File: src/rtl/if_pkg.sv
// Shared types and helpers for the instruction-fetch front end.
// Contents: XLEN/ILEN widths, NOP encoding, the {pc, instr} entry
// carried through the fetch queue, the fetch FSM state type, a constant
// ceil-log2 for pointer widths and a saturating 32-bit add for the
// optional performance counters (IFQ_PERF_COUNTERS_EN).
package if_pkg;

    localparam int unsigned XLEN = 32;
    localparam int unsigned ILEN = 32;

    localparam logic [ILEN-1:0] NOP_INSTR = 32'h0000_0013;

    typedef struct packed {
        logic [XLEN-1:0] pc;
        logic [ILEN-1:0] instr;
    } fetch_entry_t;

    typedef enum logic {
        FS_RESET = 1'b0,
        FS_RUN   = 1'b1
    } fetch_state_e;

    // Smallest r with 2**r >= n.
    function automatic int unsigned clog2(input int unsigned n);
        int unsigned r;
        int unsigned v;
        r = 0;
        v = 1;
        while (v < n) begin
            v = v << 1;
            r = r + 1;
        end
        return r;
    endfunction

    // acc + inc, clamped at all-ones.
    function automatic logic [31:0] sat_add32(input logic [31:0] acc,
                                              input logic [31:0] inc);
        logic [32:0] sum;
        sum = {1'b0, acc} + {1'b0, inc};
        return sum[32] ? 32'hFFFF_FFFF : sum[31:0];
    endfunction

endpackage

File: src/rtl/ifq_fifo.sv
// Synchronous FIFO of fetch_entry_t used by the fetch queue.
// Ports:
//   clk, rst      clock; synchronous active-low reset
//   clear_i       drop all entries (wins over push/pop)
//   push_i        write push_data_i at the tail
//   pop_i         retire the head entry (caller guarantees count_o != 0)
//   head_o        head entry, valid while count_o != 0
//   count_o       occupancy 0..DEPTH
// DEPTH must be a power of two so the pointers wrap naturally.
module ifq_fifo
    import if_pkg::*;
#(
    parameter  int unsigned DEPTH = 4,
    localparam int unsigned PTR_W = clog2(DEPTH),
    localparam int unsigned CNT_W = clog2(DEPTH + 1)
) (
    input  logic             clk,
    input  logic             rst,
    input  logic             clear_i,
    input  logic             push_i,
    input  fetch_entry_t     push_data_i,
    input  logic             pop_i,
    output fetch_entry_t     head_o,
    output logic [CNT_W-1:0] count_o
);

    fetch_entry_t     mem_q [DEPTH];
    logic [PTR_W-1:0] wr_ptr_q, wr_ptr_d;
    logic [PTR_W-1:0] rd_ptr_q, rd_ptr_d;
    logic [CNT_W-1:0] count_q, count_d;

    // Pointer and occupancy next-state.
    always_comb begin
        wr_ptr_d = wr_ptr_q;
        rd_ptr_d = rd_ptr_q;
        count_d  = count_q;
        if (clear_i) begin
            wr_ptr_d = '0;
            rd_ptr_d = '0;
            count_d  = '0;
        end else begin
            if (push_i) begin
                wr_ptr_d = wr_ptr_q + PTR_W'(1);
            end
            if (pop_i) begin
                rd_ptr_d = rd_ptr_q + PTR_W'(1);
            end
            if (push_i && !pop_i) begin
                count_d = count_q + CNT_W'(1);
            end else if (pop_i && !push_i) begin
                count_d = count_q - CNT_W'(1);
            end
        end
    end

    always_ff @(posedge clk) begin
        if (!rst) begin
            wr_ptr_q <= '0;
            rd_ptr_q <= '0;
            count_q  <= '0;
        end else begin
            wr_ptr_q <= wr_ptr_d;
            rd_ptr_q <= rd_ptr_d;
            count_q  <= count_d;
        end
    end

    // Storage is not reset; only occupied slots are ever observed.
    always_ff @(posedge clk) begin
        if (rst && push_i && !clear_i) begin
            mem_q[wr_ptr_q] <= push_data_i;
        end
    end

    assign head_o  = mem_q[rd_ptr_q];
    assign count_o = count_q;

endmodule

File: src/rtl/if_fetch_queue.sv
// Instruction-fetch front end feeding the IF/ID register.
// Owns the fetch PC, drives a 1-cycle-latency BRAM read port, buffers
// returned {pc, instr} pairs in ifq_fifo and hands them to decode with
// valid/ready. A redirect flushes buffered and in-flight fetches and
// restarts fetch at the new (word-aligned) target.
// Ports:
//   clk, rst                 clock; synchronous active-low reset
//   redirect_en, redirect_pc flush and restart at redirect_pc & ~3
//   imem_rd_en, imem_addr    BRAM read strobe / word address
//   imem_data                BRAM data, valid the cycle after imem_rd_en
//   out_valid, out_ready     decode handshake
//   out_pc, out_instr        head entry
//   fetch_pc                 next PC to be issued (debug)
// Optional build macro IFQ_PERF_COUNTERS_EN adds saturating counters:
//   perf_fetched (pushes), perf_flushed (entries + killed responses
//   discarded by redirects), perf_stall (cycles with the queue full).
module if_fetch_queue
    import if_pkg::*;
#(
    parameter int unsigned     DEPTH    = 4,
    parameter logic [XLEN-1:0] RESET_PC = 32'h0000_0000,
    parameter int unsigned     IMEM_AW  = 10
) (
    input  logic               clk,
    input  logic               rst,
    input  logic               redirect_en,
    input  logic [XLEN-1:0]    redirect_pc,
    output logic               imem_rd_en,
    output logic [IMEM_AW-1:0] imem_addr,
    input  logic [ILEN-1:0]    imem_data,
    output logic               out_valid,
    input  logic               out_ready,
    output logic [XLEN-1:0]    out_pc,
    output logic [ILEN-1:0]    out_instr,
`ifdef IFQ_PERF_COUNTERS_EN
    output logic [31:0]        perf_fetched,
    output logic [31:0]        perf_flushed,
    output logic [31:0]        perf_stall,
`endif
    output logic [XLEN-1:0]    fetch_pc
);

    localparam int unsigned CNT_W  = clog2(DEPTH + 1);
    localparam int unsigned FREE_W = CNT_W + 1;

    fetch_state_e    state_q;
    logic [XLEN-1:0] fetch_pc_q, fetch_pc_d;
    logic            inflight_q, inflight_d;
    logic [XLEN-1:0] inflight_pc_q, inflight_pc_d;

    logic [CNT_W-1:0]  count;
    fetch_entry_t      head;
    fetch_entry_t      push_entry;
    logic              pop;
    logic              push;
    logic              issue;
    logic [FREE_W-1:0] free_slots;

    // Handshake, credit-based issue and kill of the response landing
    // in a redirect cycle. Reset gates everything combinationally.
    always_comb begin
        out_valid  = rst && (count != '0) && !redirect_en;
        pop        = out_valid && out_ready;
        free_slots = FREE_W'(DEPTH) - FREE_W'(count) + FREE_W'(pop);
        issue      = rst && (state_q == FS_RUN) && !redirect_en
                     && (free_slots > FREE_W'(inflight_q));
        push       = inflight_q && !redirect_en;
        push_entry = '{pc: inflight_pc_q, instr: imem_data};
    end

    // Fetch PC / inflight next-state; redirect has priority.
    always_comb begin
        fetch_pc_d    = fetch_pc_q;
        inflight_d    = issue;
        inflight_pc_d = inflight_pc_q;
        if (redirect_en) begin
            fetch_pc_d = redirect_pc & ~XLEN'(3);
        end else if (issue) begin
            fetch_pc_d    = fetch_pc_q + XLEN'(4);
            inflight_pc_d = fetch_pc_q;
        end
    end

    // Fetch FSM and PC/inflight registers.
    always_ff @(posedge clk) begin
        if (!rst) begin
            state_q       <= FS_RESET;
            fetch_pc_q    <= RESET_PC;
            inflight_q    <= 1'b0;
            inflight_pc_q <= RESET_PC;
        end else begin
            case (state_q)
                FS_RESET: state_q <= FS_RUN;
                FS_RUN:   state_q <= FS_RUN;
            endcase
            fetch_pc_q    <= fetch_pc_d;
            inflight_q    <= inflight_d;
            inflight_pc_q <= inflight_pc_d;
        end
    end

    ifq_fifo #(
        .DEPTH(DEPTH)
    ) u_fifo (
        .clk        (clk),
        .rst        (rst),
        .clear_i    (redirect_en),
        .push_i     (push),
        .push_data_i(push_entry),
        .pop_i      (pop),
        .head_o     (head),
        .count_o    (count)
    );

    assign imem_rd_en = issue;
    assign imem_addr  = fetch_pc_q[IMEM_AW+1:2];
    assign out_pc     = head.pc;
    assign out_instr  = head.instr;
    assign fetch_pc   = fetch_pc_q;

`ifdef IFQ_PERF_COUNTERS_EN
    logic [31:0] perf_fetched_q, perf_flushed_q, perf_stall_q;

    // Saturating event counters.
    always_ff @(posedge clk) begin
        if (!rst) begin
            perf_fetched_q <= '0;
            perf_flushed_q <= '0;
            perf_stall_q   <= '0;
        end else begin
            if (push) begin
                perf_fetched_q <= sat_add32(perf_fetched_q, 32'd1);
            end
            if (redirect_en) begin
                perf_flushed_q <= sat_add32(perf_flushed_q,
                                            32'(count) + 32'(inflight_q));
            end
            if (count == CNT_W'(DEPTH)) begin
                perf_stall_q <= sat_add32(perf_stall_q, 32'd1);
            end
        end
    end

    assign perf_fetched = perf_fetched_q;
    assign perf_flushed = perf_flushed_q;
    assign perf_stall   = perf_stall_q;
`endif

endmodule

File: config.mk
export PLATFORM = ihp-sg13g2
export DESIGN_NAME = if_fetch_queue
export DESIGN_NICKNAME = d
export VERILOG_FILES = /design/src/rtl/if_pkg.sv /design/src/rtl/ifq_fifo.sv /design/src/rtl/if_fetch_queue.sv
export SDC_FILE = /design/constraint.sdc
export NUM_CORES = 1
export LEC_CHECK = 0
export BUFFER_PORTS_ARGS = -buffer_cell sg13g2_buf_2
export CAP_MARGIN = 20
export CORE_MARGIN = 25
export CORE_UTILIZATION = 30
export CTS_BUF_LIST = sg13g2_buf_16
export DETAILED_ROUTE_END_ITERATION = 8
export PLACE_DENSITY_LB_ADDON = 0.08
export SYNTH_ARGS = -nofsm -noshare
export SYNTH_HDL_FRONTEND = slang
export SYNTH_SLANG_ARGS = --single-unit
File: constraint.sdc
create_clock -name clk -period 1.6 [get_ports clk]
set_input_delay 0.24 -clock clk [delete_from_list [all_inputs] [get_ports clk]]
set_output_delay 0.24 -clock clk [all_outputs]
set_load 0.02 [all_outputs]
# == Word-level counts from Yosys, hierarchy flattened ==
# Memories as Yosys holds them, arrays and structs flattened. A register that Yosys moved wholly into a read port is not among the register bits.
# Index checks and enable logic that the tools add are counted.
# word_totals
ff_bits,73
ram_bits,256
inputBits,68
output_inout_bits,108
word_cells,47
n_memories,1
# classes
addsub,7
order_cmp,1
n_mux,9
n_bitwise,2
reduce_logical,19
# memory_table
name,depth,word_bits,read_ports,rd_clocked_by_memory_dff,write_ports,line,rtl
u_fifo.mem_q,4,64,1,1,1,ifq_fifo.sv:27,fetch_entry_t mem_q [DEPTH];
# op_table
op,n
32-bit 2-to-1 mux,2
32-bit by 3-bit adder with 32-bit output (second input constant),1
1-bit logical AND,11
3-bit 2-to-1 mux,2
2-bit by 1-bit adder with 2-bit output (second input constant),2
4-bit by 1-bit adder with 4-bit output,1
4-bit by 1-bit > comparator with 1-bit output,1
2-bit 2-to-1 mux,2
2-bit nonzero test,2
3-bit by 3-bit subtractor with 4-bit output (first input constant),1
3-bit by 1-bit adder with 3-bit output (second input constant),1
1-bit logical NOT,3
1-bit 2-to-1 mux,3
3-bit nonzero test,1
3-bit by 1-bit subtractor with 3-bit output (second input constant),1
1-bit NOT,2
2-bit AND reduction,1
2-bit OR reduction,1

# == Depth between registers and ports, before layout ==
# depth
word_depth,9
ltp_mapped,11
mapped_depth_nobuf,7

# == Modules after synthesis ==
# From an unflattened synthesis, not the netlist that was laid out.
# unflattened
cells_unflattened,1043
area_unflattened_um2,27685.6
# by_module_without_submodules
mod,instances,cells_each,area_each_um2,seq_area_each_um2
ifq_fifo,1,666,21732.8,12982.0
if_fetch_queue,1,377,5952.7,3037.3

# == Worst setup path before layout ==
# No wires, ideal clock.
# synth_path
kind,register to register
startpoint,"register fetch_pc_q[2], in the netlist fetch_pc[2]"
endpoint,"register fetch_pc_q[24], in the netlist fetch_pc[24]"
setup_time_ps,128
t_arrival_ps,1375
required_ps,1472
slack_ps,98
path_stages_with_launch,10
path_buffers,3
synth_period_minus_slack_ps,1502
path_cell_list,dfrbpq_1 -> buf_8 -> nand4_1 -> buf_4 -> nor4_2 -> and3_1 -> buf_8 -> nand4_1 -> mux2_1 -> a21oi_2
# synth_via
elab_chain_len,3
# synth_rtl
item,line,rtl
from (decl),if_fetch_queue.sv:47,"logic [XLEN-1:0] fetch_pc_q, fetch_pc_d;"
from (signal assigned),if_fetch_queue.sv:96,fetch_pc_q <= fetch_pc_d;
32-bit by 3-bit adder with 32-bit output,if_fetch_queue.sv:79,fetch_pc_d = fetch_pc_q + XLEN'(4);
32-bit 2-to-1 mux,if_fetch_queue.sv:78,end else if (issue) begin
32-bit 2-to-1 mux,if_fetch_queue.sv:76,if (redirect_en) begin
# Every way passes these cells. The select of a mux whose other input is x is not followed.
# A chain may end at the register's enable or synchronous reset.

# == Worst setup path after layout ==
# layout_path
startpoint,"register u_fifo.count_q[2], in the netlist u_fifo.count_o[2]"
endpoint,output imem_rd_en
# layout_via
elab_chain_len,7
word_cells_on_any_way,8
classes_between,add/sub: 2; order compare: 1; reduce/logical: 5
# layout_rtl
item,line,rtl
from (decl),ifq_fifo.sv:30,"logic [CNT_W-1:0] count_q, count_d;"
from (signal assigned),ifq_fifo.sv:64,count_q <= count_d;
"parallel branches: the longest is 4 deep, another holds 3-bit by 3-bit subtractor with 4-bit output",n/a,
4-bit by 1-bit adder with 4-bit output (*),if_fetch_queue.sv:64,free_slots = FREE_W'(DEPTH) - FREE_W'(count) + FREE_W'(pop);
4-bit by 1-bit > comparator with 1-bit output (*),if_fetch_queue.sv:66,&& (free_slots > FREE_W'(inflight_q));
1-bit logical AND (*),if_fetch_queue.sv:66,
to (decl),if_fetch_queue.sv:28,"output logic imem_rd_en,"
# Every way passes the cells marked *.

==> impl_metrics.toml <==
[pwr]
switching_share_pct = 16.3
p_leak_nw = 3590
power.internal_mw = 16.3
vdd.ir_drop.worst_uv = 5140
total_switching_power_mw = 3.17
share_clk_of_total_power_pct = 35.5
combPwrFrac_pct = 6.0
power_per_cell_area_nw_per_um2 = 583
p_seq_share_pct = 58.5

[critical_path]
worst-path-max-fanout = 6
criticalPathCategory = "reg2out"
regToRegEndpoint = "fetch_pc[24]$_SDFFE_PN0P_"
cp_data_required_time_ns = 1.36
crit_arrival_ns = 1.25
reg2reg_from = "fetch_pc[12]$_SDFFE_PN0P_"
reg2regPathDepth = 7
regToRegSetupSlack_ns = 0.15
setup.worst_path.end_class = "primary output"
critPathLaunchType = "register"

[timing]
max_slew.worst_pin.slew_ns = 0.347
pins_over_their_slew_limit = 0
report.final.hold_viol_count = 0
setup_viol = 0
setup-tns-final_ns = 0
max_freq_mhz = 673
skew_ns = 0.00524
timing.final.crit_share_pct = 92.8
grt_setup_unrepaired = "true"
slew-limit-headroom_pct = 86.2
finalCriticalPeriod_ns = 1.49
drv_fanout = 0

[cts]
worst_skew_pair.late_latency_ns = 0.27
tritoncts = "done"
tritoncts_num_sinks = 319
worst_setup_hold_path_clk_slew_ns = 0.03
cts.path.max_buffers = 3
hold_buffers = 0
cts_max_level = 3
cts.root.buffer_cell = "buf_16"
tritoncts.num_buffers = 49

[flow_run]
drv_cap = 0

[hold_path]
min-delay-start = "redirect_pc[24]"
whs_endpoint = "fetch_pc[24]$_SDFFE_PN0P_"
hold_class = "in2reg"
timing.hold.worst_path_depth = 3

[logic_synthesis]
ys_warn_count = 1
synth_top_cells_by_area = "dfrbpq_1 59%, mux2_1 17%, mux4_1 8.9%, buf_1 1.7%, o21ai_1 1.5%"
syn_area_um2 = 26600
ys_ff_latch = 319
synth_common_cells = "319 x dfrbpq_1, 254 x mux2_1, 62 x mux4_1, 61 x buf_1, 45 x o21ai_1"
synth_top_cell_by_area = "dfrbpq_1"
post-synth-top-count-cell = "dfrbpq_1"
mean_instance_size_in_the_synthesized_netlist_um2 = 24.9
share_of_yosys_cell_area_claimed_by_the_top_area_cell_type_pct = 58.8
synth-main-ff-cell = "dfrbpq_1"
post_synth_inst_count = 1069
yosysSeqAreaShare_pct = 58.8
synth_cell_type_count = 37

[global_route]
maximum_number_of_pins_on_one_net_before_global_route_repair = 9
gr-total-overflow = 0
grt_pass1_vias = 10400
global_route.usage.total_pct = 5.87
antenna_found_initial = 0
grt_first_pass_wirelength_um = 80800

[layout]
fillerInstances = 5346
post_route_cells_drive_above_1_share_pct = 18.6
syn_to_final_growth_pct = 25.4
final_net_count = 1722
antenna-diode-count = 0
design_area_um2 = 33300

[run_status]
outcome = "completed"

[detailed_routing]
drt.antenna.violating_nets = 0
dr.pass1.iters = 4
route.detailed.wl_per_inst_um = 33.0
wl_metal2_um = 28500
post-route-drc-count = 0
number_of_drc_violations_after_detailed_routing_iteration_0 = 361
wl_metal4_um = 454
detailroute.via_count = 9339
detailroute.wirelength.metal3_um = 25600
avgViaCountPerCell = 5.65
drt-total-wl_um = 54500

[floorplan]
ios = 176
die_y_um = 348
die_width_um = 348
initial_core_util_pct = 30.3
row_count = 78
tap-cell-count = 0
design.die.area_um2 = 121000
placeableCoreArea_um2 = 87600

[placement]
detailedPlacementHpwl_um = 41100
numPortBuffers = 169
gp_congestion = 0.534
standard_cell_area_after_detailed_placement_um2 = 31000
==> sequential cells by signal (all words and copies together), names as in the netlist, named ones only <==
name and count:
fetch_pc 30, inflight_q 1, u_fifo.count_o 3, state_q 1, u_fifo.mem_q 248, u_fifo.rd_ptr_q 2
inflight_pc_q 30, u_fifo.wr_ptr_q 2
==> how the worst max path moves through the flow <==
stage	endpoint	cells past startpoint	from	slack [ns]
after global placement	fetch_pc[8]$_SDFFE_PN0P_	9	redirect_en	0.009
after floorplan	fetch_pc[24]$_SDFFE_PN0P_	9	fetch_pc[2]$_SDFFE_PN0P_	0.1
after CTS	out_pc[9]	4	register	0.0007
final	imem_rd_en	8	u_fifo.count_o[2]$_SDFFE_PP0P_	0.11
after global routing	fetch_pc[24]$_SDFFE_PN0P_	7	fetch_pc[12]$_SDFFE_PN0P_	-0.02
after detailed placement	fetch_pc[8]$_SDFFE_PN0P_	9	redirect_en	-0.006
==> metrics by stage <==
stage	total power, mW	hold slack [ns]	instances	utilization (%)	setup WS [ns]
2_1_floorplan	12.2	0.272	1390	-	0.0975
3_3_place_gp	12.7	0.308	1599	35.4	0.00940
3_5_place_dp	12.7	0.309	1599	35.4	-0.00606
4_1_cts	19.6	0.0958	1649	38.0	0.000738
5_1_grt	20.0	0.107	1653	38.0	-0.0190
6_report	19.4	0.150	1653	38.0	0.114
==> cell type report <==
| type | instances | area (um^2) | share of cell area, % |
|---|---|---|---|
| inverters | 34 | 192 | 0.577 |
| flip-flops and latches | 319 | 15600 | 46.9 |
| repair buffers | 312 | 3060 | 9.19 |
| multi-input cells | 615 | 9870 | 29.6 |
| clock inverters | 1 | 5.44 | 0.0163 |
| clock buffers | 49 | 2220 | 6.67 |
| tie cells | 323 | 2340 | 7.03 |
==> kinds of logic after synthesis <==
logic type,synth area share (%)
AOI/OAI and AO/OA,4.31
xor gates and xnor gates,0.437
buffers and inverters,4.07
DFF,58.8
muxes,26.2
other,0.0546
and+or+nand+nor,6.12
==> layer usage <==
layer	up-vias	global-route usage, %	share of wire (%)
Metal1	5061	-	-
Metal2	4205	13.8	52
Metal3	73	10.0	47
Metal4	0	0	0.83
Metal5	-	0	0
==> placed cells by master (no fill, tap or decap), types with 4 or more instances in the layout <==
master and count:
dfrbpq_1 316, o21ai_1 45, a22oi_1 18, nand2_1 35
nand4_1 14, tielo 4, a21oi_1 41, nor2_1 35
xnor2_1 5, buf_4 17, buf_8 16, mux2_1 253
inv_1 33, buf_2 207, and3_1 14, nor2b_1 5
a221oi_1 7, tiehi 319, buf_1 71, nor4_1 6
nor3_1 5, buf_16 50, nand3_1 40, mux4_1 62
==> worst max-delay path, cell delays in order (launching register included) <==
cell      delay (ns)
dfrbpq_2        0.20
nand3b_1        0.11
mux2_1          0.12
mux2_2          0.18
nand2_2         0.06
buf_2           0.08
inv_2           0.05
buf_4           0.10
buf_8           0.08
==> repair_timing <==
item,in CTS,in global routing
endpoints found under the setup margin,13,20
gates resized for setup,8,9
setup buffers,0,4
pin swaps,0,2
==> power groups by stage <==
stage / Clock [mW] / Sequential, mW / Combinational, mW
after floorplan: 0 / 11.4 / 0.722
after global placement: 0 / 11.5 / 1.19
after detailed placement: 0 / 11.5 / 1.19
after CTS: 7.04 / 11.4 / 1.20
after global routing: 7.34 / 11.4 / 1.30
final: 6.89 / 11.4 / 1.17
(Power assumes the default switching activity.)
